`config.mk`:
```
export PLATFORM = ihp-sg13g2
export DESIGN_NAME = gerador_tom
export DESIGN_NICKNAME = d
export VERILOG_FILES = /design/src/rtl/gerador_tom.sv
export SDC_FILE = /design/constraint.sdc
export NUM_CORES = 1
export LEC_CHECK = 0
export ABC_CLOCK_PERIOD_IN_PS = 2060
export BUFFER_PORTS_ARGS = -buffer_cell sg13g2_buf_4
export CORE_ASPECT_RATIO = 0.7
export CORE_MARGIN = 25
export CORE_UTILIZATION = 40
export CTS_BUF_LIST = sg13g2_buf_8
export DETAILED_ROUTE_END_ITERATION = 12
export PLACE_DENSITY = 0.6
export SETUP_SLACK_MARGIN = 0.3
export SYNTH_ARGS = -nofsm -noshare
export SYNTH_HDL_FRONTEND = slang
export SYNTH_SLANG_ARGS = --single-unit
export TNS_END_PERCENT = 1
```
`constraint.sdc`:
```
create_clock -name clock -period 2.06 [get_ports clock]
set_clock_uncertainty 0.05 [all_clocks]
set_input_delay 0.412 -clock clock [delete_from_list [all_inputs] [get_ports clock]]
set_output_delay 0.412 -clock clock [all_outputs]
set_load 0.03 [all_outputs]
```
`src/rtl/gerador_tom.sv`:
```
// rtl/gerador_tom.sv - square-wave tone generator driven by a one-hot note bus
//
// Ports:
//   clock   in   1   system clock, rising edge
//   reset   in   1   synchronous active-high reset
//   nota    in  12   one-hot note C4..B4 (bit 0 = C4); zero or multi-bit = silence
//   oitava  in   2   octave shift 0..3 (only with GERADOR_TOM_OITAVA_EN defined)
//   buzzer  out  1   50 % duty square wave at the selected note frequency
//   tocando out  1   high while a valid note is being generated
//
// Optional feature macro: GERADOR_TOM_OITAVA_EN
module gerador_tom #(
    parameter int CLK_FREQ = 50_000_000,
    parameter int CNT_W    = 20
) (
    input  logic        clock,
    input  logic        reset,
    input  logic [11:0] nota,
`ifdef GERADOR_TOM_OITAVA_EN
    input  logic [1:0]  oitava,
`endif
    output logic        buzzer,
    output logic        tocando
);

    // CLK_FREQ*50 overflows 32 bits at realistic clock rates, so the division
    // is carried out in 64 bits before truncating to the counter width.
    function automatic logic [CNT_W-1:0] half_of(input logic [63:0] fch);
        return CNT_W'((64'(CLK_FREQ) * 64'd50) / fch);
    endfunction

    localparam logic [CNT_W-1:0] HALF [12] = '{
        half_of(64'd26163), half_of(64'd27718), half_of(64'd29366),
        half_of(64'd31113), half_of(64'd32963), half_of(64'd34923),
        half_of(64'd36999), half_of(64'd39200), half_of(64'd41530),
        half_of(64'd44000), half_of(64'd46616), half_of(64'd49388)
    };

    typedef enum logic {
        SILENCIO = 1'b0,
        TOCANDO  = 1'b1
    } estado_t;

    estado_t          state;
    estado_t          state_next;
    logic [11:0]      nota_r;
    logic [CNT_W-1:0] cnt;
    logic [CNT_W-1:0] half_sel;
    logic [CNT_W-1:0] half_eff;
    logic             nota_valid;
    logic             change;

`ifdef GERADOR_TOM_OITAVA_EN
    logic [1:0]       oitava_r;
    assign change   = (nota != nota_r) || (oitava != oitava_r);
    assign half_eff = half_sel >> oitava_r;
`else
    assign change   = (nota != nota_r);
    assign half_eff = half_sel;
`endif

    assign nota_valid = $onehot(nota);
    assign tocando    = (state == TOCANDO);

    // nota_r is one-hot whenever the state is TOCANDO, so an OR-select is
    // enough to pick the half-period without an encoder.
    always_comb begin
        half_sel = '0;
        for (int i = 0; i < 12; i++) begin
            if (nota_r[i]) begin
                half_sel = half_sel | HALF[i];
            end
        end
    end

    always_comb begin
        state_next = state;
        if (change) begin
            state_next = nota_valid ? TOCANDO : SILENCIO;
        end
    end

    always_ff @(posedge clock) begin
        if (reset) begin
            state  <= SILENCIO;
            nota_r <= '0;
            cnt    <= '0;
            buzzer <= 1'b0;
`ifdef GERADOR_TOM_OITAVA_EN
            oitava_r <= '0;
`endif
        end else begin
            state <= state_next;
            if (change) begin
                // Any change restarts the phase, including at a wrap edge.
                nota_r <= nota;
                cnt    <= '0;
                buzzer <= 1'b0;
`ifdef GERADOR_TOM_OITAVA_EN
                oitava_r <= oitava;
`endif
            end else if (state == TOCANDO) begin
                if (cnt == half_eff - CNT_W'(1)) begin
                    cnt    <= '0;
                    buzzer <= ~buzzer;
                end else begin
                    cnt <= cnt + CNT_W'(1);
                end
            end else begin
                cnt    <= '0;
                buzzer <= 1'b0;
            end
        end
    end

endmodule

```
==> flow_metrics.py, run 1 <==
metrics = {
    "floorplan": {
        "die-height_um": 137.7,
        "n_tap_cell": 0,
        "die_area_sq_mm": 0.02413,
        "io_pins": 16,
        "die_x_um": 175.3,
        "rows": 22,
        "core_area_sq_mm": 0.01038,
        "start_util_pct": 42.33,
    },
    "yosys": {
        "ys_seq_elements": 34,
        "synth_top_area_cell": "dfrbpq_1",
        "syn_avg_cell_area_sq_um": 16.15,
        "synth.yosys.warnings": 1,
        "ys.flop_type": "dfrbpq_1",
        "synth_seq_area_share_pct": 37.92,
        "ys_top_cells_by_area": "dfrbpq_1 (38%), xnor2_1 (9.6%), nor2_2 (5.2%)",
        "syn_inst": 272,
        "syn_area_sq_mm": 0.004393,
        "yosysTopAreaCellShare_pct": 37.92,
        "synth_cell_type_count": 40,
    },
    "sta": {
        "slew_headroom_pct": 90.10,
        "rsz0062_at_grt": "yes",
        "drv_slew": 0,
        "period_share_pct": 83.24,
        "fmax_mhz": 583.2,
        "worst_pin_slew_ns": 0.2481,
        "finalSetupTns_ns": 0,
        "fin_crit_ns": 1.715,
        "setup_viol": 0,
        "hold_violations": 0,
        "fanout_violations": 0,
    },
    "detailed_routing": {
        "vias": 1997,
        "wl_metal4_um": 118,
        "wl_per_cell_um": 23.60,
        "metal3_length_mm": 4.074,
        "wirelength_mm": 8.189,
        "first_pass_iters": 4,
        "drt_iter0_drc": 104,
        "metal2Wirelength_mm": 3.983,
        "drtAntennaViolNets": 0,
        "vias_per_cell": 5.755,
        "drc": 0,
    },
    "placement": {
        "hpwl_mm": 6.301,
        "placed_area_sq_mm": 0.004805,
        "io_buffers": 15,
        "gp_congestion": 0.4531,
    },
    "global_route": {
        "grt_pass1_wl_mm": 12.99,
        "grt_max_degree": 9,
        "overflow": 0,
        "grt_use_total_pct": 4.781,
        "antenna_found_initial": 0,
        "grt_pass1_vias": 2060,
    },
    "final_layout": {
        "area_delta_synth_final_pct": 18.26,
        "n_antenna_cell": 0,
        "final_cell_mix": "tiehi (34), xnor2_1 (29), dfrbpq_1 (26), nor2_2 (23), o21ai_1 (19)",
        "drive_gt1_share_pct": 24.78,
        "fin_util_pct": 50.05,
        "layout_commonest_cell": "tiehi",
        "postLayoutCellArea_sq_mm": 0.005195,
        "nets": 357,
    },
    "clock_network": {
        "clkTransAtPathRegs_ns": 0.03,
        "clkSinkCount": 34,
        "tritoncts": "done",
        "clk_path_buf_depth": 2,
        "h-tree-depth": 3,
        "cts_buffers": 9,
        "clock-root-buffer": "buf_8",
        "clkLatencyLatePin_ns": 0.17,
        "postCtsHoldBufs": 0,
    },
    "power_and_ir_drop": {
        "power.density_mw_per_mm2": 307.7,
        "leakagePower_nw": 342.3,
        "irDropWorstVdd_uv": 3705,
    },
    "critical_path": {
        "crit_path_start_kind": "flip-flop",
        "slowest_stage": "dfrbpq_2",
        "cpMostUsedCell": "xor2_1",
        "rr_startpoint": "nota_r[1]$_SDFFE_PP0P_",
        "cp_cell_sequence": "nor4_1 > buf_1 > xor2_1 > a22oi_1 > o21ai_1 > and4_1 > nand4_1 > buf_2 > xor2_1 > nor2_1",
        "critPathKind": "flip-flop to flip-flop",
        "reg2reg_setup_slack_ns": 0.35,
        "cp.arrival_ns": 1.71,
        "r2r_end": "buzzer$_SDFFE_PP0P_",
        "rr_worst_depth": 10,
        "end_kind": "flip-flop",
        "crit_path_max_fanout": 8,
        "crit_path_max_incr_delay_ns": 0.24,
        "required_ns": 2.06,
    },
    "hold_path": {
        "hold_path_depth": 1,
        "min_path_type": "flip-flop to flip-flop",
        "min_to": "cnt[0]$_SDFF_PP0_",
        "hp-start": "cnt[0]$_SDFF_PP0_",
    },
    "flow_run": {
        "cap_violations": 0,
    },
    "outcome": {
        "status": "complete, no violations",
    },
}
through the flow:
| step | cells | setup WS (ns) | power (mW) | hold slack, ns |
|---|---|---|---|---|
| after global routing | 347 | 0.1939 | 1.664 | 0.2983 |
| after detailed placement | 329 | 0.2233 | 1.066 | 0.2703 |
| after CTS | 346 | 0.3011 | 1.603 | 0.2788 |
| final | 347 | 0.3452 | 1.598 | 0.2757 |
| after floorplan | 305 | 0.4314 | 1.028 | 0.2378 |
| after global placement | 329 | 0.2180 | 1.068 | 0.2656 |
layout make-up:
class | count | area, sq um
multi-input cells | 218 | 2544
fillers | 632 | 5184
inverters | 8 | 43.55
repair buffers | 38 | 435.5
clock buffers | 9 | 212.3
tie cells | 34 | 246.8
clock inverters | 6 | 32.66
flip-flops and latches | 34 | 1680
synth_stat cells, types with 2 or more instances:
cell	instances
dfrbpq_1	34
xnor2_1	29
nor2_2	21
o21ai_1	19
nor3_1	13
xor2_1	13
nor2_1	12
a21oi_1	11
nor2b_1	11
and2_1	9
nand2_1	9
nor4_1	9
inv_1	8
nand3_1	8
nand4_1	7
and3_1	5
and4_1	5
buf_8	5
or4_1	5
a21o_1	4
a22oi_1	4
nand3b_1	4
buf_4	3
nor4_2	3
or2_1	3
and3_2	2
nor3_2	2
or3_1	2
power by group:
part           internal [mW]  switching (mW)
Combinational         0.0712          0.0771
Clock                  0.329           0.194
Sequential             0.909          0.0175
layer usage:
layer	vias to the layer above	GRT usage (%)	part of all wire [%]
Metal5	-	0	0.16
Metal2	877	10.28	49
Metal4	2	0	1.4
Metal1	1090	-	-
Metal3	28	8.939	50
what timing repair did:
item | 4_1_cts | 5_1_grt
setup buffers | 2 | 1
pin swaps | 3 | 7
resized for setup | 6 | 22
endpoints found under the hold margin | 0 | 0
setup endpoints to repair | 18 | 21
how the worst max path moves through the flow:
stage	start	to	slack, ns
6_report	nota_r[1]$_SDFFE_PP0P_	buzzer$_SDFFE_PP0P_	0.35
5_1_grt	nota_r[1]$_SDFFE_PP0P_	buzzer$_SDFFE_PP0P_	0.19
4_1_cts	nota_r[9]$_SDFFE_PP0P_	cnt[6]$_SDFF_PP0_	0.30
3_5_place_dp	nota_r[9]$_SDFFE_PP0P_	cnt[7]$_SDFF_PP0_	0.22
3_3_place_gp	nota[8]	cnt[6]$_SDFF_PP0_	0.22
2_1_floorplan	nota_r[5]$_SDFFE_PP0P_	cnt[3]$_SDFF_PP0_	0.43
logic make-up (layout without fill, tap and decap cells):
family                 count (synthesis)  count (layout)  synth area share, %
XOR/XNOR                              42              42                13.88
AND/OR/NAND/NOR                      135             135                32.43
buffers and inverters                 19              61                6.072
flip-flops                            34              34                37.92
AO/OA/AOI/OAI                         39              39                8.671
other                                  1              34               0.1652
multiplexers                           2               2               0.8674
state kept, by name, summed over array words and instances, names as in the netlist:
signal,count
cnt,20
buzzer,1
nota_r,12
tocando,1
critical path: cells and delay by family, from the launching register on:
| kind | cells | cell delay [ns] |
|---|---|---|
| XOR/XNOR | 2 | 0.20 |
| buffers and inverters | 2 | 0.27 |
| AO/OA/AOI/OAI | 2 | 0.19 |
| AND/OR/NAND/NOR | 4 | 0.64 |
| flip-flops | 1 | 0.24 |
Note: power is estimated with default switching activity, not from simulation.
==> run 2: changes to the inputs <==
--- a/config.mk
+++ b/config.mk
@@ -5,14 +5,14 @@
 export SDC_FILE = /design/constraint.sdc
 export NUM_CORES = 1
 export LEC_CHECK = 0
-export ABC_CLOCK_PERIOD_IN_PS = 2060
+export ABC_CLOCK_PERIOD_IN_PS = 1500
 export BUFFER_PORTS_ARGS = -buffer_cell sg13g2_buf_4
 export CORE_ASPECT_RATIO = 0.7
 export CORE_MARGIN = 25
 export CORE_UTILIZATION = 40
 export CTS_BUF_LIST = sg13g2_buf_8
 export DETAILED_ROUTE_END_ITERATION = 12
-export PLACE_DENSITY = 0.6
+export PLACE_DENSITY = 0.62
 export SETUP_SLACK_MARGIN = 0.3
 export SYNTH_ARGS = -nofsm -noshare
 export SYNTH_HDL_FRONTEND = slang
==> constraint.sdc (replaced) <==
create_clock -name clock -period 1.5 [get_ports clock]
set_clock_uncertainty 0.05 [all_clocks]
set_input_delay 0.3 -clock clock [delete_from_list [all_inputs] [get_ports clock]]
set_output_delay 0.3 -clock clock [all_outputs]
set_load 0.03 [all_outputs]
==> run 2 against run 1 <==
Net effect: critical endpoint unchanged; non-clock buffer count up 59; power up 40%; largest power group unchanged; the run now ends with negative setup slack unresolved; design area up 8.1%; via count up 15%; fmax down 2.2%; clock-buffer cell count unchanged; die area unchanged; combinational power up 70%.
==> flow_metrics.py, run 2 (same netlist as run 1, synthesis figures left out) <==
metrics = {
    "outcome": {
        "status": "complete, but fails checks",
        "violations": "negative setup slack",
    },
    "critical_path": {
        "cp.arrival_ns": 1.75,
        "critPathKind": "flip-flop to flip-flop",
        "critPathTopFamily": "simple AND/OR/NAND/NOR gates",
        "crit_path_max_fanout": 6,
        "crit_path_start_kind": "flip-flop",
        "end_kind": "flip-flop",
        "slowest_stage": "dfrbpq_1",
        "crit_path_max_incr_delay_ns": 0.23,
        "cp_cell_sequence": "buf_1 > nor3_1 > a21oi_1 > o21ai_1 > xnor2_1 > and4_1 > nand4_1 > buf_2 > buf_2 > xor2_1 > nor2_1",
        "critPathBufInv": 3,
        "cpMostUsedCell": "buf_2",
        "required_ns": 1.49,
    },
    "final_layout": {
        "largest_reg_flops": 20,
        "final_cell_mix": "buf_1 (64), tiehi (34), xnor2_1 (29), dfrbpq_1 (28), nor2_2 (22)",
        "drive_gt1_share_pct": 21.18,
        "fin_cells": 406,
        "largestRegisters": "cnt: 20 flops, nota_r: 12 flops",
        "nets": 416,
        "layout_commonest_cell": "buf_1",
        "regMostFlops": "cnt",
        "fin_util_pct": 54.13,
        "n_antenna_cell": 0,
        "area_delta_synth_final_pct": 27.88,
    },
    "power_and_ir_drop": {
        "clkPwrFrac_pct": 32.4,
        "pwr-share-comb_pct": 11.3,
        "internal-power_mw": 1.821,
        "leakagePower_nw": 327.7,
        "power_switching_uw": 419.4,
        "p_total_mw": 2.241,
        "switching_share_pct": 18.72,
        "power.density_mw_per_mm2": 398.9,
        "seqPwrFrac_pct": 56.4,
        "irDropWorstVdd_uv": 7172,
    },
    "floorplan": {
        "n_tap_cell": 0,
        "die_x_um": 175.3,
        "die-height_um": 137.7,
        "rows": 22,
        "die_area_sq_mm": 0.02413,
        "io_pins": 16,
        "start_util_pct": 42.33,
        "core_area_sq_mm": 0.01038,
    },
    "detailed_routing": {
        "vias": 2291,
        "wl_per_cell_um": 22.39,
        "drtAntennaViolNets": 0,
        "vias_per_cell": 5.643,
        "wirelength_mm": 9.090,
        "drt_iter0_drc": 105,
        "first_pass_iters": 4,
        "drc": 0,
    },
    "placement": {
        "gp_congestion": 0.4531,
        "dp_slack_ns": -0.3266,
        "io_buffers": 15,
        "post-place-cells": 387,
        "hpwl_mm": 7.479,
    },
    "global_route": {
        "use_metal2_pct": 11.70,
        "grt_use_total_pct": 5.323,
        "grtUsagemetal3_pct": 9.753,
        "grt_pass1_vias": 2409,
        "overflow": 0,
        "grt_max_degree": 9,
        "grt-busiest-layer": "Metal2",
        "gr-usage-metal4_pct": 0,
        "grt_pass1_wl_mm": 14.73,
        "antenna_found_initial": 0,
    },
    "sta": {
        "setup_viol": 21,
        "fanout_violations": 0,
        "setup_ws_ns": -0.2541,
        "fin_crit_ns": 1.754,
        "rsz0062_at_grt": "yes",
        "period_share_pct": 116.9,
        "hold_violations": 0,
        "drv_slew": 0,
        "fmax_mhz": 570.1,
        "slew_headroom_pct": 90.86,
        "worst_pin_slew_ns": 0.2291,
    },
    "clock_network": {
        "clk_path_buf_depth": 2,
        "clkTransAtPathRegs_ns": 0.03,
        "clock-root-buffer": "buf_8",
        "h-tree-depth": 3,
        "tritoncts": "done",
        "clkLatencyLatePin_ns": 0.17,
        "cts_buffers": 9,
        "clkSinkCount": 34,
    },
    "flow_run": {
        "cap_violations": 0,
    },
    "hold_path": {
        "min_path_type": "primary input to flip-flop",
    },
}
==> run 2: cell count changes in the layout (fill, tap and decap cells not counted), moves of 2 or more <==
cell and change:
buf_1 +50, dfrbpq_1 +2, dfrbpq_2 -2, buf_8 +2, nor4_2 -3, nor4_1 +3, buf_2 +7
==> run 2: timing repair <==
action | in CTS | in global routing
endpoints found under the hold margin | 0 | 0
resized for setup | 14 | 4
hold buffers | 0 | 0
endpoints found under the setup margin | 22 | 22
setup buffers | 2 | 2
pin swaps | 8 | 11
cloned | 0 | 0
==> run 2: final cells by class <==
type | instances | area, sq um
fill | 584 | 4761
sequential | 34 | 1677
tie | 34 | 246.8
clock inverter | 6 | 32.66
clock buffer | 9 | 212.3
multi-input combinational | 218 | 2497
timing repair buffer | 97 | 909.0
inverter | 8 | 43.55
==> run 2: metal layers <==
| layer | up-vias | routed length (um) |
|---|---|---|
| Metal5 | - | 7 |
| Metal4 | 2 | 172 |
| Metal3 | 51 | 4581 |
| Metal2 | 1024 | 4329 |
| Metal1 | 1214 | - |
==> run 2: power by group through the flow <==
stage / combinational [mW] / clock (mW) / sequential [mW]
floorplan: 0.147 / 0 / 1.26
global placement: 0.229 / 0 / 1.27
detailed placement: 0.234 / 0 / 1.27
CTS: 0.242 / 0.742 / 1.26
global route: 0.277 / 0.781 / 1.26
finish: 0.252 / 0.725 / 1.26
==> run 2: worst paths after layout <==
| path | slack (ns) | endpoint | depth (start not counted) | startpoint |
|---|---|---|---|---|
| setup / recovery | -0.25 | buzzer$_SDFFE_PP0P_ | 11 | nota_r[0]$_SDFFE_PP0P_ |
| hold / removal | 0.23 | nota_r[10]$_SDFFE_PP0P_ | 2 | reset |
| setup reg to reg | -0.25 | buzzer$_SDFFE_PP0P_ | 11 | nota_r[0]$_SDFFE_PP0P_ |
| hold reg to reg | 0.30 | buzzer$_SDFFE_PP0P_ | 2 | buzzer$_SDFFE_PP0P_ |
==> run 2: through the flow <==
stage | TNS (ns) | hold WS [ns] | cell area (sq um)
after floorplan | -1.435 | 0.2378 | 4632
final | -4.634 | 0.2268 | 5617
after detailed placement | -6.287 | 0.3031 | 5249
after global routing | -6.423 | 0.2085 | 5617
after CTS | -4.387 | 0.2143 | 5581
after global placement | -4.090 | 0.2825 | 5249
==> run 2: worst register-to-register path, stage delays in order (launching register included) <==
cell	delay (ns)
dfrbpq_1	0.23
buf_1	0.13
nor3_1	0.13
a21oi_1	0.10
o21ai_1	0.19
xnor2_1	0.13
and4_1	0.18
nand4_1	0.12
buf_2	0.12
buf_2	0.09
xor2_1	0.09
nor2_1	0.06
==> run 3: changes to the inputs <==
--- a/config.mk
+++ b/config.mk
@@ -5,6 +5,7 @@
 export SDC_FILE = /design/constraint.sdc
 export NUM_CORES = 1
 export LEC_CHECK = 0
+export ABC_AREA = 1
 export ABC_CLOCK_PERIOD_IN_PS = 1500
 export BUFFER_PORTS_ARGS = -buffer_cell sg13g2_buf_4
 export CORE_ASPECT_RATIO = 0.7
==> run 3 against run 2 <==
Net effect: the flow still finishes with violations (negative setup slack); sequential share of layout area decreased by 0.11 points; non-clock buffer count rose by 4; routed wire length fell by 0.11%; critical endpoint is now cnt[2]$_SDFF_PP0_.
==> flow_metrics.py, run 3 <==
metrics = {
    "sta": {
        "setup_viol": 22,
        "setup_ws_ns": -0.1850,
        "hold_violations": 0,
        "period_share_pct": 112.3,
        "rsz0062_at_grt": "yes",
        "fanout_violations": 0,
        "fin_crit_ns": 1.685,
        "worst_pin_slew_ns": 0.2379,
        "slew_headroom_pct": 90.51,
        "fmax_mhz": 593.5,
        "drv_slew": 0,
    },
    "global_route": {
        "grt_max_degree": 9,
        "grt_use_total_pct": 5.600,
        "overflow": 0,
        "antenna_found_initial": 0,
        "grt_pass1_vias": 2481,
        "grt_pass1_wl_mm": 14.47,
    },
    "critical_path": {
        "end_kind": "flip-flop",
        "slowest_stage": "dfrbpq_2",
        "crit_path_start_kind": "flip-flop",
        "required_ns": 1.49,
        "cpMostUsedCell": "nor2_2",
        "critPathLaunch": "nota_r[7]$_SDFFE_PP0P_",
        "crit_path_max_fanout": 8,
        "rr_startpoint": "nota_r[7]$_SDFFE_PP0P_",
        "critPathKind": "flip-flop to flip-flop",
        "cp_cell_sequence": "nor2_2 > nand3_1 > nor2_2 > nand4_1 > buf_4 > buf_1 > nand3_1 > nand2b_1 > nand2_1 > nor2_2 > nand2_2 > nor2_2 > nand2_2 > nand2_2 > buf_8 > nor3_2",
        "crit_path_max_incr_delay_ns": 0.20,
        "cp.arrival_ns": 1.67,
    },
    "yosys": {
        "synth_most_common_cell": "nor2_1",
        "ys_seq_elements": 34,
        "syn_inst": 315,
        "synth_seq_area_share_pct": 40.55,
        "yosysTopAreaCellShare_pct": 40.55,
        "synth.yosys.warnings": 1,
        "synth_top_area_cell": "dfrbpq_1",
        "synth_common_cells": "nor2_1 (61), nand2_1 (59), inv_1 (38), dfrbpq_1 (34), nand3_1 (20)",
        "ys_top_cells_by_area": "dfrbpq_1 (41%), nor2_1 (11%), nand2_1 (10%)",
        "syn_area_sq_mm": 0.004108,
        "synth_cell_type_count": 26,
        "syn_avg_cell_area_sq_um": 13.04,
        "ys.flop_type": "dfrbpq_1",
    },
    "final_layout": {
        "fill_cells": 580,
        "largest_reg_flops": 20,
        "fin_util_pct": 56.16,
        "drive_gt1_share_pct": 18.95,
        "final_cell_mix": "buf_1 (75), nand2_1 (51), nor2_1 (47), inv_1 (43), tiehi (34)",
        "layout_commonest_cell": "buf_1",
        "nets": 469,
        "area_delta_synth_final_pct": 36.97,
        "largestRegisters": "cnt: 20 flops, nota_r: 12 flops",
        "n_antenna_cell": 0,
        "regMostFlops": "cnt",
    },
    "floorplan": {
        "rows": 22,
        "die-height_um": 134.8,
        "start_util_pct": 41.00,
        "core_area_sq_mm": 0.01002,
        "die_area_sq_mm": 0.02306,
        "n_tap_cell": 0,
        "die_x_um": 171.1,
        "io_pins": 16,
    },
    "hold_path": {
        "hp-start": "reset",
        "min_path_type": "primary input to flip-flop",
    },
    "clock_network": {
        "clkTransAtPathRegs_ns": 0.03,
        "cts_buffers": 9,
        "h-tree-depth": 3,
        "tritoncts": "done",
        "clk_path_buf_depth": 2,
        "clock-root-buffer": "buf_8",
        "clkLatencyLatePin_ns": 0.17,
        "clkSinkCount": 34,
    },
    "detailed_routing": {
        "wirelength_mm": 9.080,
        "vias_per_cell": 5.057,
        "first_pass_iters": 4,
        "drt_iter0_drc": 100,
        "vias": 2321,
        "drc": 0,
        "wl_per_cell_um": 19.78,
        "drtAntennaViolNets": 0,
    },
    "placement": {
        "hpwl_mm": 7.285,
        "gp_congestion": 0.4627,
        "io_buffers": 15,
    },
    "outcome": {
        "violations": "negative setup slack",
        "status": "complete, but fails checks",
    },
    "power_and_ir_drop": {
        "power.density_mw_per_mm2": 394.3,
        "leakagePower_nw": 299.3,
        "irDropWorstVdd_uv": 6543,
        "p_total_mw": 2.219,
    },
    "flow_run": {
        "cap_violations": 0,
    },
}
==> run 3: logic make-up after synthesis <==
logic type,after synthesis,share of synthesized area (%)
and+or+nand+nor,200,40.86
buffers and inverters,43,6.537
DFF,34,40.55
xor gates and xnor gates,27,9.541
AOI/OAI and AO/OA,10,2.341
other,1,0.1767
==> run 3: area by class of cell <==
type	count	area, sq um	share of cell area, %
Timing Repair Buffer	101	916.3	16.29
Tie cell	34	246.8	4.386
Inverter	38	208.7	3.708
Clock buffer	9	212.3	3.773
Sequential cell	34	1673	29.73
Multi-Input combinational cell	237	2337	41.54
Clock inverter	6	32.66	0.5805
==> run 3: timing repair <==
item,CTS,global route
hold buffers,0,0
pin swaps,10,9
resized for setup,21,22
setup buffers,4,3
setup endpoints to repair,22,22
endpoints found under the hold margin,0,0
==> run 3: stage by stage <==
stage / worst slack (ns) / cells / TNS (ns) / hold slack [ns] / instance area [sq um]
after global routing: -0.3585 / 459 / -7.273 / 0.2198 / 5626
final: -0.1850 / 459 / -3.450 / 0.2343 / 5626
after detailed placement: -0.2503 / 437 / -5.079 / 0.2458 / 5131
after CTS: -0.1492 / 456 / -2.778 / 0.2234 / 5503
after floorplan: -0.07002 / 348 / -0.7215 / 0.2261 / 4347
after global placement: -0.2321 / 437 / -4.743 / 0.2431 / 5131
==> run 3: worst paths after layout <==
path | end | slack, ns | cells after the start
worst max-delay path | cnt[2]$_SDFF_PP0_ | -0.19 | 16
worst max register to register | cnt[2]$_SDFF_PP0_ | -0.19 | 16
worst min register to register | cnt[19]$_SDFF_PP0_ | 0.25 | 2
worst min-delay path | nota_r[2]$_SDFFE_PP0P_ | 0.23 | 2
==> run 3: per-layer routing <==
layer | wire, um | vias to the layer above | part of all wire, % | track usage [%]
Metal3 | 4301 | 38 | 47 | 10.12
Metal1 | - | 1272 | - | -
Metal2 | 4611 | 1011 | 51 | 12.51
Metal4 | 167 | 0 | 1.8 | 0
Metal5 | 0 | - | 0 | 0
==> run 3: worst max-delay path: cells and delay by family (launching register included) <==
family        cells  cell delay (ns)
simple gates     13             0.95
flops             1             0.20
buf+inv           3             0.36
==> run 3: power breakdown <==
group	switching [mW]	internal, mW	total [mW]
sequential	0.0121	1.25	1.26
combinational	0.138	0.109	0.247
clock	0.262	0.452	0.713
total	0.411	1.81	2.22
